[src/rtl/nw_pkg.sv]
// Shared Needleman-Wunsch definitions: gap code, direction-symbol bit positions,
// traceback state encoding and the move-selection rule.
package nw_pkg;

  localparam logic [2:0] GAP      = 3'd4;
  localparam int         SYM_DIAG = 2;
  localparam int         SYM_UP   = 1;
  localparam int         SYM_LEFT = 0;

  typedef enum logic [2:0] {
    ST_IDLE = 3'd0,
    ST_READ = 3'd1,
    ST_WAIT = 3'd2,
    ST_EMIT = 3'd3,
    ST_DONE = 3'd4,
    ST_ERR  = 3'd5
  } tr_state_e;

  typedef enum logic [1:0] {
    MV_NONE = 2'd0,
    MV_DIAG = 2'd1,
    MV_UP   = 2'd2,
    MV_LEFT = 2'd3
  } move_e;

  // Border cells force the only legal move; inside the matrix diag > up > left.
  function automatic move_e select_move(input logic [2:0] sym,
                                        input logic       i_zero,
                                        input logic       j_zero);
    move_e mv;
    if (i_zero && !j_zero) begin
      mv = MV_LEFT;
    end else if (j_zero && !i_zero) begin
      mv = MV_UP;
    end else if (sym[SYM_DIAG]) begin
      mv = MV_DIAG;
    end else if (sym[SYM_UP]) begin
      mv = MV_UP;
    end else if (sym[SYM_LEFT]) begin
      mv = MV_LEFT;
    end else begin
      mv = MV_NONE;
    end
    return mv;
  endfunction

endpackage

[src/rtl/traceback_addr_gen.sv]
// Traceback cell tracker: holds (i,j) and the matching row-major matrix address,
// updated by constant decrements so no multiplier is needed.
module traceback_addr_gen
  import nw_pkg::*;
#(
  parameter int N  = 128,
  parameter int IW = 9,
  parameter int AW = 15
) (
  input  logic          clk,
  input  logic          rst,
  input  logic          load_i,
  input  logic          step_i,
  input  move_e         move_i,
  output logic [IW-1:0] i_o,
  output logic [IW-1:0] j_o,
  output logic [AW-1:0] rd_addr_o,
  output logic          last_o
);

  localparam logic [IW-1:0] IDX_N      = IW'(N);
  localparam logic [IW-1:0] IDX_ONE    = IW'(1);
  localparam logic [IW-1:0] IDX_ZERO   = IW'(0);
  localparam logic [AW-1:0] ADDR_START = AW'((N + 1) * (N + 1) - 1);
  localparam logic [AW-1:0] STEP_DIAG  = AW'(N + 2);
  localparam logic [AW-1:0] STEP_UP    = AW'(N + 1);
  localparam logic [AW-1:0] STEP_LEFT  = AW'(1);
  localparam logic [AW-1:0] ADDR_ZERO  = AW'(0);

  logic [IW-1:0] i_q, i_d, i_mv_s;
  logic [IW-1:0] j_q, j_d, j_mv_s;
  logic [AW-1:0] addr_q, addr_d, addr_mv_s;

  // Cell reached by applying the pending move, and the load/step selection.
  always_comb begin
    i_mv_s    = i_q;
    j_mv_s    = j_q;
    addr_mv_s = addr_q;
    case (move_i)
      MV_DIAG: begin
        i_mv_s    = i_q - IDX_ONE;
        j_mv_s    = j_q - IDX_ONE;
        addr_mv_s = addr_q - STEP_DIAG;
      end
      MV_UP: begin
        i_mv_s    = i_q - IDX_ONE;
        addr_mv_s = addr_q - STEP_UP;
      end
      MV_LEFT: begin
        j_mv_s    = j_q - IDX_ONE;
        addr_mv_s = addr_q - STEP_LEFT;
      end
      default: begin
        i_mv_s    = i_q;
        j_mv_s    = j_q;
        addr_mv_s = addr_q;
      end
    endcase

    if (load_i) begin
      i_d    = IDX_N;
      j_d    = IDX_N;
      addr_d = ADDR_START;
    end else if (step_i) begin
      i_d    = i_mv_s;
      j_d    = j_mv_s;
      addr_d = addr_mv_s;
    end else begin
      i_d    = i_q;
      j_d    = j_q;
      addr_d = addr_q;
    end
  end

  // Index and address registers.
  always_ff @(posedge clk or negedge rst) begin
    if (!rst) begin
      i_q    <= IDX_ZERO;
      j_q    <= IDX_ZERO;
      addr_q <= ADDR_ZERO;
    end else begin
      i_q    <= i_d;
      j_q    <= j_d;
      addr_q <= addr_d;
    end
  end

  assign i_o       = i_q;
  assign j_o       = j_q;
  assign rd_addr_o = addr_q;
  assign last_o    = (i_mv_s == IDX_ZERO) && (j_mv_s == IDX_ZERO);

endmodule

[src/rtl/traceback_reader.sv]
// Walks the direction matrix from (N,N) back to (0,0), emitting one aligned
// residue pair per step through a valid/ready handshake.
module traceback_reader
  import nw_pkg::*;
#(
  parameter int N           = 128,
  parameter int BitAddr     = $clog2(N + 1),
  parameter int addr_lenght = $clog2(((N + 1) * (N + 1)) - 1)
) (
  input  logic                   clk,
  input  logic                   rst,
  input  logic                   start,
  output logic                   rd_en,
  output logic [addr_lenght-1:0] rd_addr,
  input  logic [2:0]             rd_symbol,
  output logic [BitAddr:0]       seq_addr_a,
  output logic [BitAddr:0]       seq_addr_b,
  input  logic [2:0]             a,
  input  logic [2:0]             b,
  output logic                   out_valid,
  input  logic                   out_ready,
  output logic [2:0]             out_a,
  output logic [2:0]             out_b,
  output logic [BitAddr:0]       i,
  output logic [BitAddr:0]       j,
  output logic [BitAddr+1:0]     align_len,
  output logic                   busy,
  output logic                   done,
  output logic                   error
);

  localparam logic [BitAddr:0]   IDX_ONE  = {{BitAddr{1'b0}}, 1'b1};
  localparam logic [BitAddr:0]   IDX_ZERO = {(BitAddr + 1){1'b0}};
  localparam logic [BitAddr+1:0] LEN_ONE  = {{(BitAddr + 1){1'b0}}, 1'b1};
  localparam logic [BitAddr+1:0] LEN_ZERO = {(BitAddr + 2){1'b0}};

  tr_state_e state_q, state_d;
  move_e     move_q, move_d, mv_s;
  logic      rd_en_q, rd_en_d;
  logic      out_valid_q, out_valid_d;
  logic [2:0] out_a_q, out_a_d, out_b_q, out_b_d;
  logic [BitAddr+1:0] align_len_q, align_len_d;
  logic      busy_q, busy_d, done_q, done_d, error_q, error_d;
  logic      load_s, step_s, last_s;

  traceback_addr_gen #(
    .N (N),
    .IW(BitAddr + 1),
    .AW(addr_lenght)
  ) u_addr_gen (
    .clk      (clk),
    .rst      (rst),
    .load_i   (load_s),
    .step_i   (step_s),
    .move_i   (move_q),
    .i_o      (i),
    .j_o      (j),
    .rd_addr_o(rd_addr),
    .last_o   (last_s)
  );

  assign seq_addr_a = i - IDX_ONE;
  assign seq_addr_b = j - IDX_ONE;

  // Next-state, move capture and output-register next values.
  always_comb begin
    state_d     = state_q;
    move_d      = move_q;
    out_valid_d = out_valid_q;
    out_a_d     = out_a_q;
    out_b_d     = out_b_q;
    align_len_d = align_len_q;
    load_s      = 1'b0;
    step_s      = 1'b0;
    mv_s        = select_move(rd_symbol, i == IDX_ZERO, j == IDX_ZERO);

    case (state_q)
      ST_IDLE, ST_DONE, ST_ERR: begin
        if (start) begin
          load_s      = 1'b1;
          align_len_d = LEN_ZERO;
          state_d     = ST_READ;
        end else begin
          state_d = state_q;
        end
      end
      ST_READ: state_d = ST_WAIT;
      ST_WAIT: begin
        case (mv_s)
          MV_DIAG: begin out_a_d = a;   out_b_d = b;   end
          MV_UP:   begin out_a_d = a;   out_b_d = GAP; end
          MV_LEFT: begin out_a_d = GAP; out_b_d = b;   end
          default: begin out_a_d = out_a_q; out_b_d = out_b_q; end
        endcase
        if (mv_s == MV_NONE) begin
          state_d = ST_ERR;
        end else begin
          state_d     = ST_EMIT;
          out_valid_d = 1'b1;
          move_d      = mv_s;
        end
      end
      ST_EMIT: begin
        if (out_ready) begin
          out_valid_d = 1'b0;
          align_len_d = align_len_q + LEN_ONE;
          step_s      = 1'b1;
          state_d     = last_s ? ST_DONE : ST_READ;
        end else begin
          state_d = ST_EMIT;
        end
      end
      default: state_d = ST_IDLE;
    endcase

    rd_en_d = (state_d == ST_READ);
    busy_d  = (state_d == ST_READ) || (state_d == ST_WAIT) || (state_d == ST_EMIT);
    done_d  = (state_d == ST_DONE);
    error_d = (state_d == ST_ERR);
  end

  // State and registered outputs.
  always_ff @(posedge clk or negedge rst) begin
    if (!rst) begin
      state_q     <= ST_IDLE;
      move_q      <= MV_NONE;
      rd_en_q     <= 1'b0;
      out_valid_q <= 1'b0;
      out_a_q     <= 3'd0;
      out_b_q     <= 3'd0;
      align_len_q <= LEN_ZERO;
      busy_q      <= 1'b0;
      done_q      <= 1'b0;
      error_q     <= 1'b0;
    end else begin
      state_q     <= state_d;
      move_q      <= move_d;
      rd_en_q     <= rd_en_d;
      out_valid_q <= out_valid_d;
      out_a_q     <= out_a_d;
      out_b_q     <= out_b_d;
      align_len_q <= align_len_d;
      busy_q      <= busy_d;
      done_q      <= done_d;
      error_q     <= error_d;
    end
  end

  assign rd_en     = rd_en_q;
  assign out_valid = out_valid_q;
  assign out_a     = out_a_q;
  assign out_b     = out_b_q;
  assign align_len = align_len_q;
  assign busy      = busy_q;
  assign done      = done_q;
  assign error     = error_q;

endmodule

[config.mk]
export PLATFORM = ihp-sg13g2
export DESIGN_NAME = traceback_reader
export DESIGN_NICKNAME = d
export VERILOG_FILES = /design/src/rtl/nw_pkg.sv /design/src/rtl/traceback_addr_gen.sv /design/src/rtl/traceback_reader.sv
export SDC_FILE = /design/constraint.sdc
export NUM_CORES = 1
export LEC_CHECK = 0
export ABC_AREA = 1
export BUFFER_PORTS_ARGS = -buffer_cell sg13g2_buf_2
export CAP_MARGIN = 25
export CORE_MARGIN = 17
export CORE_UTILIZATION = 25
export DETAILED_ROUTE_END_ITERATION = 8
export GPL_TIMING_DRIVEN = 0
export PLACE_DENSITY = 0.48
export RECOVER_POWER = 100
export SLEW_MARGIN = 20
export SYNTH_ARGS = -nofsm -noshare
export SYNTH_HDL_FRONTEND = slang
export SYNTH_SLANG_ARGS = --single-unit
[constraint.sdc]
create_clock -name clk -period 1.72 [get_ports clk]
set_input_delay 0.086 -clock clk [delete_from_list [all_inputs] [get_ports clk]]
set_output_delay 0.086 -clock clk [all_outputs]
set_load 0.02 [all_outputs]
# Yosys cells after proc, flatten, opt, wreduce, memory -nomap -nowiden
# Index checks and enable logic that the tools add are counted.
dict set report classes {
  n_eq_ne 19
  n_bitwise 1
  n_lt_le_gt_ge 0
  n_mul 0
  n_reduce_logical 30
  n_addsub 6
  n_div 0
  n_shift 0
  muxes 31
}
# op n
set ops {}
lappend ops {{9-bit 2-to-1 mux} 6}
lappend ops {{15-bit case mux with 3 select lines} 1}
lappend ops {{9-bit logical NOT} 4}
lappend ops {{15-bit 2-to-1 mux} 2}
lappend ops {{15-bit by 8-bit subtractor with 15-bit output, second input constant} 2}
lappend ops {{10-bit 2-to-1 mux} 2}
lappend ops {{10-bit case mux with 2 select lines} 1}
lappend ops {{9-bit by 1-bit subtractor with 9-bit output, second input constant} 2}
lappend ops {{15-bit by 1-bit subtractor with 15-bit output, second input constant} 1}
lappend ops {{3-bit by 2-bit equality test with 1-bit output, second input constant} 4}
lappend ops {{3-bit equality test, second input constant} 4}
lappend ops {{3-bit 2-to-1 mux} 4}
lappend ops {{3-bit case mux with 2 select lines} 2}
lappend ops {{3-bit case mux with 4 select lines} 1}
lappend ops {{10-bit by 1-bit adder with 10-bit output, second input constant} 1}
lappend ops {{2-bit 2-to-1 mux} 5}
lappend ops {{2-bit nonzero test} 5}
lappend ops {{2-bit equality test, second input constant} 4}
lappend ops {{2-bit AND reduction} 4}
lappend ops {{2-bit OR reduction} 4}
lappend ops {{3-bit by 1-bit equality test with 1-bit output, second input constant} 2}
lappend ops {{1-bit 2-to-1 mux} 6}
lappend ops {{2-bit != test, second input constant} 3}
lappend ops {{3-bit AND reduction} 2}
lappend ops {{10 further kinds} 15}
dict set report word_totals {
  wordCells 100
  in_bits 13
  romBits 0
  mem_count 0
  out_inout_bits 72
  latchBits 0
  ram_bits 0
  regBits 59
}

# Logic depth before layout (Yosys ltp)
# Gate-level depths: netlist of run 1.
dict set report depth {
  ltp_word 11
  depth_mapped 17
  mapped_depth_nobuf 17
}

# By module
# A second synthesis of run 1 with hierarchy kept.
dict set report hier_totals {
  cells_unflattened 438
  area_unflattened_um2 6181.5
}
# module area_per_inst_um2 cells_per_inst instances seq_area_each_um2
set by_module_without_submodules {}
lappend by_module_without_submodules {traceback_addr_gen 3469.1 244 1 1616.6}
lappend by_module_without_submodules {traceback_reader 2712.4 194 1 1273.7}

# Worst setup path before layout of run 1
# Ideal clock, no wire load.
dict set report synth_timing {
  kind {flip-flop to flip-flop}
  start {reg u_addr_gen.i_q[0], in the netlist u_addr_gen.i_o[0]}
  end {reg done_q, in the netlist done}
  path_slack_ps 166
  arrival_time_ps 1434
  path_buffers 0
  period_less_slack_ps 1554
  path_stages_with_launch 16
  path_cell_list {dfrbpq_1 > nor2_2 > nand3_1 > nor2_2 > nand2_2 > nor2_2 > nand2_2 > nand2_1 > nand2_1 > nand2_1 > nand2_2 > nor2_2 > nand2_1 > a21oi_2 > inv_1 > nor2_1}
}
dict set report synth_between {
  word_cells_on_any_way 16
  classes_between {add/sub (1); eq/ne (1); mux (7); reduce/logical (7)}
}
# item line
set synth_rtl {}
lappend synth_rtl {{start: declaration} traceback_addr_gen.sv:30} ;# logic [IW-1:0] i_q, i_d, i_mv_s;
lappend synth_rtl {{start signal: assignment} traceback_addr_gen.sv:82} ;# i_q <= i_d;
lappend synth_rtl {{9-bit by 1-bit subtractor with 9-bit output} --}
lappend synth_rtl {{net seq_addr_a[8]} traceback_reader.sv:16} ;# output logic [BitAddr:0] seq_addr_a,
lappend synth_rtl {{9-bit 2-to-1 mux} --}
lappend synth_rtl {{9-bit logical NOT} traceback_addr_gen.sv:91} ;# assign last_o = (i_mv_s == IDX_ZERO) && (j_mv_s == IDX_ZERO);
lappend synth_rtl {{1-bit logical AND} traceback_addr_gen.sv:91}
lappend synth_rtl {{3-bit 2-to-1 mux} traceback_reader.sv:108} ;# state_d = last_s ? ST_DONE : ST_READ;
lappend synth_rtl {{3-bit 2-to-1 mux} traceback_reader.sv:104} ;# if (out_ready) begin
lappend synth_rtl {{3-bit case mux with 4 select lines} traceback_reader.sv:77} ;# case (state_q)
lappend synth_rtl {{net state_d[0]} traceback_reader.sv:37} ;# tr_state_e state_q, state_d;
lappend synth_rtl {{3-bit equality test} traceback_reader.sv:118} ;# done_d = (state_d == ST_DONE);
lappend synth_rtl {{net done_d} traceback_reader.sv:43} ;# logic busy_q, busy_d, done_q, done_d, error_q, error_d;
lappend synth_rtl {{end signal: assignment} traceback_reader.sv:144} ;# done_q <= done_d;
lappend synth_rtl {{end: declaration} traceback_reader.sv:43}
# The timed path passes the listed nets, and every way through them passes these cells.
# A chain may end at the register's enable or synchronous reset.

# Worst setup path after layout of run 1
dict set report layout_timing {
  start {reg u_addr_gen.i_q[0], in the netlist u_addr_gen.i_o[0]}
  end {reg rd_en_q, in the netlist rd_en}
}
dict set report layout_between {
  elab_chain_len 9
  word_cells_on_any_way 16
  classes_between {add/sub (1); eq/ne (1); mux (7); reduce/logical (7)}
}
# item line
set layout_lines {}
lappend layout_lines {{9-bit logical NOT (*)} traceback_reader.sv:75} ;# mv_s = select_move(rd_symbol, i == IDX_ZERO, j == IDX_ZERO);
lappend layout_lines {{1-bit logical NOT} nw_pkg.sv:33} ;# end else if (j_zero && !i_zero) begin
lappend layout_lines {{1-bit logical AND} nw_pkg.sv:33}
lappend layout_lines {{2-bit 2-to-1 mux} nw_pkg.sv:33}
lappend layout_lines {{2-bit 2-to-1 mux (*)} nw_pkg.sv:31} ;# if (i_zero && !j_zero) begin
lappend layout_lines {{2-bit logical NOT (*)} traceback_reader.sv:95} ;# if (mv_s == MV_NONE) begin
lappend layout_lines {{3-bit 2-to-1 mux (*)} traceback_reader.sv:95}
lappend layout_lines {{3-bit case mux with 4 select lines (*)} traceback_reader.sv:77}
lappend layout_lines {{net state_d[1]} traceback_reader.sv:37}
lappend layout_lines {{3-bit by 1-bit equality test with 1-bit output (*)} traceback_reader.sv:116} ;# rd_en_d = (state_d == ST_READ);
lappend layout_lines {{net rd_en_d} traceback_reader.sv:39} ;# logic rd_en_q, rd_en_d;
lappend layout_lines {{end signal: assignment} traceback_reader.sv:138} ;# rd_en_q <= rd_en_d;
lappend layout_lines {{end: declaration} traceback_reader.sv:39}
# The timed path passes the listed nets; every way through them passes the cells marked *.

==> results of run 1 <==
==> logic make-up (layout without fill, tap and decap cells) <==
family / count (synthesis) / count (layout) / share of synthesized area
DFF: 59 / 59 / 0.481
buffers and inverters: 75 / 267 / 0.0804
AOI/OAI and AO/OA: 83 / 83 / 0.131
xor gates and xnor gates: 11 / 11 / 0.0266
and+or+nand+nor: 207 / 207 / 0.280
==> registers in the layout (all words and copies together) (netlist names) <==
| signal | flops |
|---|---|
| out_b | 3 |
| out_a | 3 |
| u_addr_gen.rd_addr_o | 15 |
| u_addr_gen.j_o | 9 |
| busy | 1 |
| rd_en | 1 |
| state_q | 3 |
| error | 1 |
| align_len | 10 |
| done | 1 |
| u_addr_gen.i_o | 9 |
| move_q | 2 |
| out_valid | 1 |
==> how the worst max path moves through the flow <==
| stage | slack [ns] | start | end |
|---|---|---|---|
| finish | 0.06 | u_addr_gen.i_o[0] | rd_en |
| global route | -0.1 | move_q[1] | done |
| CTS | 0.001 | move_q[1] | done |
| detailed placement | -0.47 | move_q[1] | done |
| global placement | -0.23 | state_q[0] | align_len[7] |
| floorplan | 0.17 | u_addr_gen.i_o[0] | done |
==> layout by cell type, fill, tap and decap left out, types with 2 or more instances in the layout <==
| cell | count |
|---|---|
| a21oi_1 | 33 |
| buf_8 | 5 |
| dfrbpq_2 | 9 |
| buf_16 | 19 |
| nand2_2 | 15 |
| inv_1 | 59 |
| nand4_1 | 6 |
| dfrbpq_1 | 50 |
| nor3_1 | 6 |
| buf_1 | 137 |
| buf_2 | 28 |
| o21ai_1 | 41 |
| a22oi_1 | 3 |
| nor2b_1 | 3 |
| nor2_1 | 35 |
| a21o_1 | 4 |
| nand2b_1 | 4 |
| xor2_1 | 2 |
| nand3b_1 | 2 |
| nand2_1 | 96 |
| nor3_2 | 2 |
| nand3_1 | 21 |
| inv_2 | 11 |
| xnor2_1 | 9 |
| nor2_2 | 15 |
| a21oi_2 | 2 |
| dlygate4sd3_1 | 6 |
==> per-layer routing <==
metal | part of all wire | wire length [um] | global-route usage | up-vias
Metal4 | 0.019 | 310 | 0.000997 | 0
Metal5 | 0 | 0 | 0 | -
Metal3 | 0.42 | 6770 | 0.0922 | 61
Metal1 | - | - | - | 1825
Metal2 | 0.56 | 9010 | 0.154 | 1522
==> power by group through the flow <==
stage	combinational (W)	sequential, W	clock [W]
2_1_floorplan	0.00186	0.00301	0
3_5_place_dp	0.00328	0.00283	0
5_1_grt	0.00417	0.00288	0.00204
3_3_place_gp	0.00319	0.00283	0
4_1_cts	0.00350	0.00282	0.00198
6_report	0.00373	0.00283	0.00195
==> critical path: cells and delay by family, from the launching register on <==
kind                   cells  cell delay, ns
buffers and inverters      2            0.13
AND/OR/NAND/NOR           12            1.12
flip-flops                 1            0.20
AO/OA/AOI/OAI              1            0.08
==> area by class of cell <==
type | count | area [um2]
clock inverter | 5 | 27.2
timing repair buffer | 171 | 1500
fill | 1603 | 15000
buffer | 8 | 90.7
multi-input combinational | 301 | 2680
clock buffer | 17 | 749
inverter | 66 | 385
sequential | 59 | 2910
==> stage by stage <==
stage	setup TNS [ns]	area [um2]	cells	setup slack [ns]
final	0	8340	627	0.0615
after global routing	-0.977	8340	627	-0.0998
after CTS	0	7950	580	0.00121
after detailed placement	-10.71	6910	539	-0.468
after global placement	-4.36	6770	519	-0.228
after floorplan	0	6010	435	0.166
==> timing repair <==
action / in CTS / in global routing
hold endpoints to repair: 6 / 0
endpoints found under the setup margin: 39 / 38
cloned: 0 / 0
hold buffers: 6 / 0
pin swaps: 8 / 24
resized for setup: 20 / 40
setup buffers: 13 / 48
==> summary.md, run 1 <==
| Metric | Value |
|---|---|
| CP max stage cell | `dfrbpq_2` |
| Number of distinct library cells after synthesis | `25` |
| Final WL | `16100 um` |
| CP Capture Type | `flop` |
| Endpoints failing setup | `0` |
| Pint | `0.00544 W` |
| First-pass GRT wire length | `about 24000 um` |
| Main flop type after synthesis | `dfrbpq_1` |
| DRC | `0` |
| Final hold vios | `0` |
| Largest net degree at the start of global routing | `17` |
| R2R depth | `15` |
| IO buf count | `84` |
| Skew-Pair Late Insertion Delay | `0.29 ns` |
| Leading area contributor after synthesis | `dfrbpq_1` |
| Synth cell count leaders | `nand2_1, inv_1, dfrbpq_1, nor2_1, o21ai_1` |
| Max VDD drop | `roughly 0.0083 V` |
| Post-DR vias/cell | `5.44` |
| Clock Path Buffers | `2` |
| Vias in the first global route | `3376` |
| IO Pins | `85` |
| Hold Path Class | `in2reg` |
| Max-slew violation count | `0` |
| Max-fanout violation count | `1` |
| CP most frequent cell | `nand2_2` |
| Full die area | `35700 um2` |
| Slew Limit Headroom | `0.888` |
| Hold Path Stages | `5` |
| Core footprint | `23400 um2` |
| Fmax | `0.603 GHz` |
| NetSw | `0.00307 W` |
| Worst Path Arrival | `1.82 ns` |
| Initial antenna violation count | `0` |
| Syn_nets | `approximately 450` |
| Share of power burned in registers | `0.332` |
| Worst R2R End | `rd_en` |
| Hold_sp | `rd_symbol[2]` |
| Nets | `637` |
| Starting DRT DRC Count | `205` |
| Number of H-tree branching levels | `4` |
| Total chip power | `approximately 0.0085 W` |
| Share of cells above drive strength 1 | `0.174` |
| Flop-to-flop setup slack | `roughly 0.06 ns` |
| Vias | `around 3400` |
| Ys Warns | `1` |
| Data required, critical path | `between 1.5 and 2 ns` |
| Start of the worst register-to-register path | `u_addr_gen.i_o[0]` |
| Layout area overhead | `38.8%` |
| Top cells by area, synth | `dfrbpq_1, nand2_1, o21ai_1, inv_1, nor2_1` |
| Critical path fanouts, max | `5` |
| Remaining antenna violation count | `0` |
| Top cell type's share of synthesized area | `0.481` |
| Critical path, cell by cell | `nor2_2 > nand3_1 > nor2_2 > nand2_1 > nor2_2 > nand3_1 > nand2_2 > and2_2 > nand2_2 > nand2_2 > nand2_2 > buf_2 > a21oi_2 > inv_2 > nor3_2` |
| Failing checks | `fanout limit` |
| Cell Rows | `40` |
| Final hold slack | `0.0817 ns` |
| WHS Endpoint | `out_a[1]` |
| Clock Pin Slew Worst Setup and Hold Paths | `0.03 ns` |
| Setup crit start kind | `flop` |
| Most common cell in the netlist | `nand2_1` |
| Clock share of power | `0.229` |
| Antenna diodes | `0` |
| Worst Skew | `0.00461 ns` |
| Switching share of power | `0.361` |
| Worst Tran Pin Value | `0.281 ns` |
| Syn avg cell area | `13.8 um2` |
| Starting Density | `0.257` |
| Drt first pass iters | `4` |
| GP Congestion | `0.479` |
| Comb power frac | `0.439` |
| CTS tree | `done` |
| Sink Count | `59` |
| Pwr/cell area | `1020 nW/um2` |
| Status | `complete, but fails checks` |
| Max-Cap Viols | `0` |
| Post-Syn Area | `approximately 6000 um2` |
| Final HPWL DP | `roughly 12000 um` |
| Unrepaired setup endpoints after global routing | `yes` |
| Min Tclk post-route | `1.66 ns` |
| TritonCTS buffer count | `17` |
| Critical Path Max Stage Delay | `0.20 ns` |
| Die Wd | `~190 um` |
| WL/cell | `25.7 um` |
| Final design utilization | `0.357` |
| Tcrit/Tclk final | `0.964` |
| P_leak | `between 900 and 1000 nW` |
| Yosys reg bits | `59` |
| CP Class | `reg2reg` |
| GRT Total Usage | `0.0601` |
| Die height | `189 um` |
| Tapcell Cnt | `0` |
| Register area share after synthesis | `0.481` |
| GRT overflow | `0` |
| Post-Synthesis Cells | `435` |
| Clk root buf | `buf_8` |
(Power assumes the default switching activity.)
==> inputs of run 2 (changes only) <==
==> constraint.sdc (replaced) <==
create_clock -name clk -period 1.75 [get_ports clk]
set_input_delay 0.0875 -clock clk [delete_from_list [all_inputs] [get_ports clk]]
set_output_delay 0.0875 -clock clk [all_outputs]
set_load 0.02 [all_outputs]
==> run 2 against run 1 <==
Compared with the run above:
- the flow still finishes with violations (fanout limit)
- count of clock-buffer cells in the layout did not move
- critical path depth rose by 1
- non-clock buffer count fell by 11
- clock skew barely moved
- worst setup slack improved by 0.021 ns
- first-iteration DRC count fell by 3.9%
- die area did not move
- clock power barely moved
- via count fell by 1.8%
- sequential power fell by 2%
- critical endpoint unchanged
- largest power group unchanged
==> summary.md, run 2 (synthesis results as in run 1) <==
| Metric | Value |
|---|---|
| P_leak | `981 nW (+0.75%)` |
| Failing checks | `fanout limit` |
| FF/Latch Area | `2900 um2 (about the same)` |
| Die height | `189 um (unchanged)` |
| Vias | `3347 (-1.8%)` |
| Number of H-tree branching levels | `4 (unchanged)` |
| Antenna diodes | `0 (unchanged)` |
| FILL cells | `1600 (-0.19%)` |
| Layout area overhead | `36.9%` |
| Worst Tran Pin Value | `0.271 ns (-0.00969 ns)` |
| CP Class | `reg2reg` |
| Share of cells above drive strength 1 | `0.177 (+0.00310)` |
| IO buf count | `84 (unchanged)` |
| Start of the worst register-to-register path | `move_q[1]` |
| Data required, critical path | `1.92 ns (+0.04 ns)` |
| Post-DR vias/cell | `5.43 (about the same)` |
| Starting Density | `0.257 (unchanged)` |
| TritonCTS buffer count | `17 (unchanged)` |
| Commonest non-fill, non-tap cells in the layout | `buf_1, nand2_1, inv_1` |
| Slew Limit Headroom | `0.892 (+0.00387)` |
| Final HPWL DP | `12100 um (unchanged)` |
| Final worst setup slack | `0.0824 ns (+0.0209 ns)` |
| Die Wd | `189 um (unchanged)` |
| Starting DRT DRC Count | `197 (-3.9%)` |
| Status | `complete, but fails checks` |
| GRT overflow | `0 (unchanged)` |
| Largest net degree at the start of global routing | `17 (unchanged)` |
| Cell area after layout | `8220 um2 (-1.3%)` |
| Clk root buf | `buf_8` |
| Core footprint | `23400 um2 (unchanged)` |
| Post-DP Area | `6910 um2 (unchanged)` |
| Flop-to-flop setup slack | `0.08 ns (+0.02 ns)` |
| Max-slew violation count | `0 (unchanged)` |
| Tcrit/Tclk final | `0.953 (-0.0113)` |
| Fmax | `0.600 GHz (-0.54%)` |
| Worst Path Arrival | `1.84 ns (+0.02 ns)` |
| Remaining antenna violation count | `0 (unchanged)` |
| Critical path fanouts, max | `4 (-1)` |
| Setup crit start kind | `flop` |
| R2R depth | `16 (+1)` |
| Hold Path Class | `in2reg` |
| Drt first pass iters | `4 (unchanged)` |
| CTS tree | `done` |
| Max-fanout violation count | `1 (unchanged)` |
| Hold_sp | `rd_symbol[2]` |
| Pwr/cell area | `1010 nW/um2 (-1.0%)` |
| Total chip power | `0.00830 W (-2.4%)` |
| Dpl ws | `-0.438 ns (+0.0300 ns)` |
| Min Tclk post-route | `1.67 ns (+0.00908 ns)` |
| GP Congestion | `0.479 (unchanged)` |
| Sink Count | `59 (unchanged)` |
| Nets | `626 (-1.7%)` |
| Vias in the first global route | `3372 (-0.12%)` |
| WL/cell | `25.8 um (+0.50%)` |
| WHS Endpoint | `out_a[2]` |
| Max VDD drop | `0.0116 V (+39%)` |
| DRC | `0 (unchanged)` |
| Skew-Pair Late Insertion Delay | `0.29 ns (about the same)` |
| Commonest non-fill, non-tap cell in the layout | `buf_1` |
| Max-Cap Viols | `0 (unchanged)` |
| Worst R2R End | `rd_en` |
| IO Pins | `85 (unchanged)` |
| Clock Pin Slew Worst Setup and Hold Paths | `0.03 ns (about the same)` |
| GRT Total Usage | `0.0600 (-0.0000817)` |
| Area occupied by multi-input gates | `2660 um2 (-0.47%)` |
| Final hold slack | `0.0942 ns (+0.0126 ns)` |
| Endpoints failing setup | `0 (unchanged)` |
| Unrepaired setup endpoints after global routing | `yes` |
| Tapcell Cnt | `0 (unchanged)` |
| Final WL | `15900 um (-1.3%)` |
| Initial antenna violation count | `0 (unchanged)` |
| Clock Path Buffers | `2 (unchanged)` |
| Final hold vios | `0 (unchanged)` |
| CP Capture Type | `flop` |
| First-pass GRT wire length | `23700 um (-0.12%)` |
| Cell Rows | `40 (unchanged)` |
| Hold Path Stages | `4 (-1)` |
| Full die area | `35700 um2 (unchanged)` |
| Max FFs per register | `15 (unchanged)` |
| Worst Skew | `0.00492 ns (+0.000313 ns)` |
-- run 2: cell count changes in the layout (fill, tap and decap cells not counted), sizes merged --
cell and change:
buf -11
-- run 2: area by class of cell --
type                    count  area share
plain buffers               8      0.0113
clock buffers              17      0.0911
clock inverters             5     0.00331
inverters                  66      0.0466
multi-input cells         301       0.324
flip-flops and latches     59       0.353
repair buffers            160       0.171
-- run 2: metal layers --
layer	global-route usage	vias up	wire length, um
Metal5	0	-	0
Metal4	0.000997	0	330
Metal3	0.0922	53	6790
Metal2	0.154	1487	8780
Metal1	-	1807	-
-- run 2: critical path: stages, from the launching register on --
cell      delay [ns]
dfrbpq_2        0.21
buf_16          0.08
xnor2_1         0.18
buf_2           0.16
buf_1           0.07
nand2_1         0.05
nand2_1         0.07
nand2_1         0.06
nor2_1          0.10
nand2_1         0.07
nor2_1          0.06
nand2_1         0.07
nor2_2          0.07
nand2_1         0.07
a21oi_2         0.11
buf_1           0.10
nor3_2          0.03
-- run 2: worst max path at each step --
stage	startpoint	end	slack, ns	cells past startpoint
floorplan	u_addr_gen.i_o[0]	done	0.20	15
global placement	state_q[0]	align_len[7]	-0.20	10
detailed placement	move_q[1]	done	-0.44	18
CTS	move_q[1]	done	-0.03	18
global route	move_q[1]	rd_en	-0.08	17
finish	move_q[1]	rd_en	0.08	16
-- run 2: repair_timing --
action / CTS / global route
resized for setup: 14 / 38
endpoints found under the hold margin: 6 / 0
endpoints found under the setup margin: 38 / 36
setup buffers: 9 / 41
hold buffers: 6 / 0
pin swaps: 7 / 23
-- run 2: power breakdown --
| part | internal [W] | total, W | switching, W |
|---|---|---|---|
| clock | 0.00137 | 0.00192 | 0.000542 |
| sequential | 0.00252 | 0.00278 | 0.000257 |
| combinational | 0.00143 | 0.00361 | 0.00219 |
| total | 0.00532 | 0.00830 | 0.00298 |
-- run 2: through the flow --
stage	setup TNS (ns)	utilization	cells
6_report	0	0.352	616
5_1_grt	-0.332	0.352	616
4_1_cts	-0.0312	0.338	576
3_5_place_dp	-9.57	0.296	539
3_3_place_gp	-3.42	0.290	519
2_1_floorplan	0	-	435
==> inputs of run 3 (changes only) <==
==> constraint.sdc (replaced) <==
create_clock -name clk -period 1.8 [get_ports clk]
set_input_delay 0.09 -clock clk [delete_from_list [all_inputs] [get_ports clk]]
set_output_delay 0.09 -clock clk [all_outputs]
set_load 0.02 [all_outputs]
==> run 3 against run 2 <==
Compared with the run above:
- the run still ends with fanout limit unresolved
- non-clock buffer count down 16
- sequential share of layout area grew 0.54 points
- via count is 1.7% lower
- cell area fell by 1.6%
- flip-flop and latch count is the same
- worst setup slack better by 0.053 ns
- core utilization is 0.55 points lower
- count of clock-buffer cells in the layout unchanged
- worst hold slack better by 0.0027 ns
- critical endpoint unchanged
==> summary.md, run 3 (synthesis results as in run 1) <==
| Metric | Value |
|---|---|
| Unrepaired setup endpoints after global routing | `yes` |
| Critical path, cell by cell | `nor2_2 > nand3_1 > nor2_2 > nand2_2 > nor2_2 > nand3_1 > nand2_2 > and2_2 > nand2_2 > nand2_2 > nand2_2 > buf_1 > a21oi_2 > inv_2 > nor3_2` |
| Worst path bufs/invs | `2 (-2)` |
| Min Tclk post-route | `1.66 ns (-0.00299 ns)` |
| Flop-to-flop setup slack | `0.14 ns (+0.05 ns)` |
| Commonest non-fill, non-tap cell in the layout | `buf_1` |
| Cell area after layout | `8090 um2 (-1.6%)` |
| Sink Count | `59 (unchanged)` |
| Nets | `610 (-2.6%)` |
| Dpl ws | `-0.388 ns (+0.0500 ns)` |
| Final WL | `15600 um (-1.8%)` |
| Fmax | `0.601 GHz (+0.18%)` |
| WHS Endpoint | `out_a[2]` |
| Vias in the first global route | `3356 (-0.47%)` |
| NetSw | `0.00287 W (-3.8%)` |
| Comb power frac | `0.429 (-0.006)` |
| Worst path depth | `15 (-1)` |
| Share of power burned in registers | `0.338 (+0.004)` |
| Final hold vios | `0 (unchanged)` |
| Final HPWL DP | `12100 um (unchanged)` |
| Failing checks | `fanout limit` |
| Layout area overhead | `34.8%` |
| Post-DR vias/cell | `5.48 (+0.89%)` |
| Max-slew violation count | `0 (unchanged)` |
| Vias | `3289 (-1.7%)` |
| Core footprint | `23400 um2 (unchanged)` |
| DRC | `0 (unchanged)` |
| Skew-Pair Late Insertion Delay | `0.29 ns (about the same)` |
| Hold Path Stages | `4 (unchanged)` |
| R2R depth | `15 (-1)` |
| CP Class | `reg2reg` |
| GRT overflow | `0 (unchanged)` |
| Clk root buf | `buf_8` |
| TritonCTS buffer count | `17 (unchanged)` |
| GP Congestion | `0.479 (unchanged)` |
| Post-DP Area | `6910 um2 (unchanged)` |
| WL/cell | `26.0 um (+0.83%)` |
| P_leak | `990 nW (+0.92%)` |
| Setup crit start kind | `flop` |
| Hold_sp | `rd_symbol[2]` |
| Worst Setup SP | `u_addr_gen.i_o[0]` |
| IO buf count | `84 (unchanged)` |
| Die height | `189 um (unchanged)` |
| Tapcell Cnt | `0 (unchanged)` |
| CP most frequent cell | `nand2_2` |
| Max-Cap Viols | `0 (unchanged)` |
| CP Capture Type | `flop` |
| Pwr/cell area | `988 nW/um2 (-2.2%)` |
| Top Family by Delay on Critical Path | `simple AND/OR/NAND/NOR gates` |
| Endpoints failing setup | `0 (unchanged)` |
| CP max stage cell | `dfrbpq_1` |
| Share of cells above drive strength 1 | `0.178 (+0.00139)` |
| Cells after DPL | `539 (unchanged)` |
| Hold Path Class | `in2reg` |
| Number of H-tree branching levels | `4 (unchanged)` |
| Tcrit/Tclk final | `0.925 (-0.0281)` |
| Final design utilization | `0.346 (-0.00551)` |
| Initial antenna violation count | `0 (unchanged)` |
| Remaining antenna violation count | `0 (unchanged)` |
| Die Wd | `189 um (unchanged)` |
| Layout Cells excl Fill | `600 (-2.6%)` |
| CTS tree | `done` |
| Clock Pin Slew Worst Setup and Hold Paths | `0.03 ns (about the same)` |
| Worst Tran Pin Value | `0.275 ns (+0.00420 ns)` |
| First-pass GRT wire length | `23400 um (-0.97%)` |
| GRT Total Usage | `0.0595 (-0.000518)` |
| Starting Density | `0.257 (unchanged)` |
| Commonest non-fill, non-tap cells in the layout | `buf_1, nand2_1, inv_1` |
| Slew Limit Headroom | `0.890 (-0.00167)` |
| Full die area | `35700 um2 (unchanged)` |
| Max VDD drop | `0.00792 V (-32%)` |
| Worst Path Arrival | `1.83 ns (about the same)` |
| Setup TNS | `0 ns (unchanged)` |
| Starting DRT DRC Count | `191 (-3.0%)` |
| Worst Skew | `0.00486 ns (-0.0000633 ns)` |
| Critical path fanouts, max | `5 (+1)` |
| IO Pins | `85 (unchanged)` |
| Worst R2R End | `rd_en` |
| Final worst setup slack | `0.135 ns (+0.0530 ns)` |
| Status | `complete, but fails checks` |
| Pint | `0.00513 W (-3.6%)` |
| Clock Path Buffers | `2 (unchanged)` |
| Critical Path Max Stage Delay | `0.22 ns (about the same)` |
| Drt first pass iters | `4 (unchanged)` |
| Max FFs per register | `15 (unchanged)` |
| Antenna diodes | `0 (unchanged)` |
| Data required, critical path | `1.97 ns (+0.05 ns)` |
| Start of the worst register-to-register path | `u_addr_gen.i_o[0]` |
| Clock share of power | `0.233 (+0.002)` |
| Switching share of power | `0.359 (-0.000575)` |
| Max-fanout violation count | `1 (unchanged)` |
| Cell Rows | `40 (unchanged)` |
| Largest net degree at the start of global routing | `17 (unchanged)` |
-- run 3: worst register-to-register path, delay by kind of cell, from the launching register on --
family          cells  stage delay, ns
simple gates       12            1.09
compound gates      1            0.08
flops               1            0.22
buf+inv             2            0.13
-- run 3: layout make-up --
| class | count | area (um2) |
|---|---|---|
| Multi-Input combinational cell | 301 | 2660 |
| Clock inverter | 5 | 27.2 |
| Fill cell | 1598 | 15300 |
| Clock buffer | 17 | 749 |
| Buffer | 8 | 90.7 |
| Sequential cell | 59 | 2900 |
| Inverter | 66 | 376 |
| Timing Repair Buffer | 144 | 1280 |
-- run 3: worst max path at each step --
stage	to
after floorplan	done
after global placement	align_len[7]
after detailed placement	done
after CTS	done
after global routing	rd_en
final	rd_en
-- run 3: layer usage --
metal,vias to the layer above,global-route usage,wire length [um]
Metal5,-,0,0
Metal2,1469,0.152,8530
Metal3,51,0.0920,6750
Metal1,1769,-,-
Metal4,0,0.000997,322
-- run 3: timing repair --
action | in CTS | in global routing
hold buffers | 6 | 0
pin swaps | 6 | 16
resized for setup | 12 | 34
endpoints found under the hold margin | 6 | 0
endpoints found under the setup margin | 34 | 34
setup buffers | 7 | 27
-- run 3: power groups by stage --
stage,Clock (W),Sequential [W],Combinational [W]
after global routing,0.00195,0.00275,0.00384
after global placement,0,0.00270,0.00305
after floorplan,0,0.00288,0.00177
after CTS,0.00189,0.00270,0.00324
after detailed placement,0,0.00271,0.00313
final,0.00186,0.00270,0.00343
-- run 3: stage by stage --
| stage | power [W] | hold slack [ns] |
|---|---|---|
| global placement | 0.00575 | 0.259 |
| floorplan | 0.00465 | 0.187 |
| CTS | 0.00783 | 0.0858 |
| detailed placement | 0.00584 | 0.260 |
| global route | 0.00854 | 0.103 |
| finish | 0.00800 | 0.0969 |
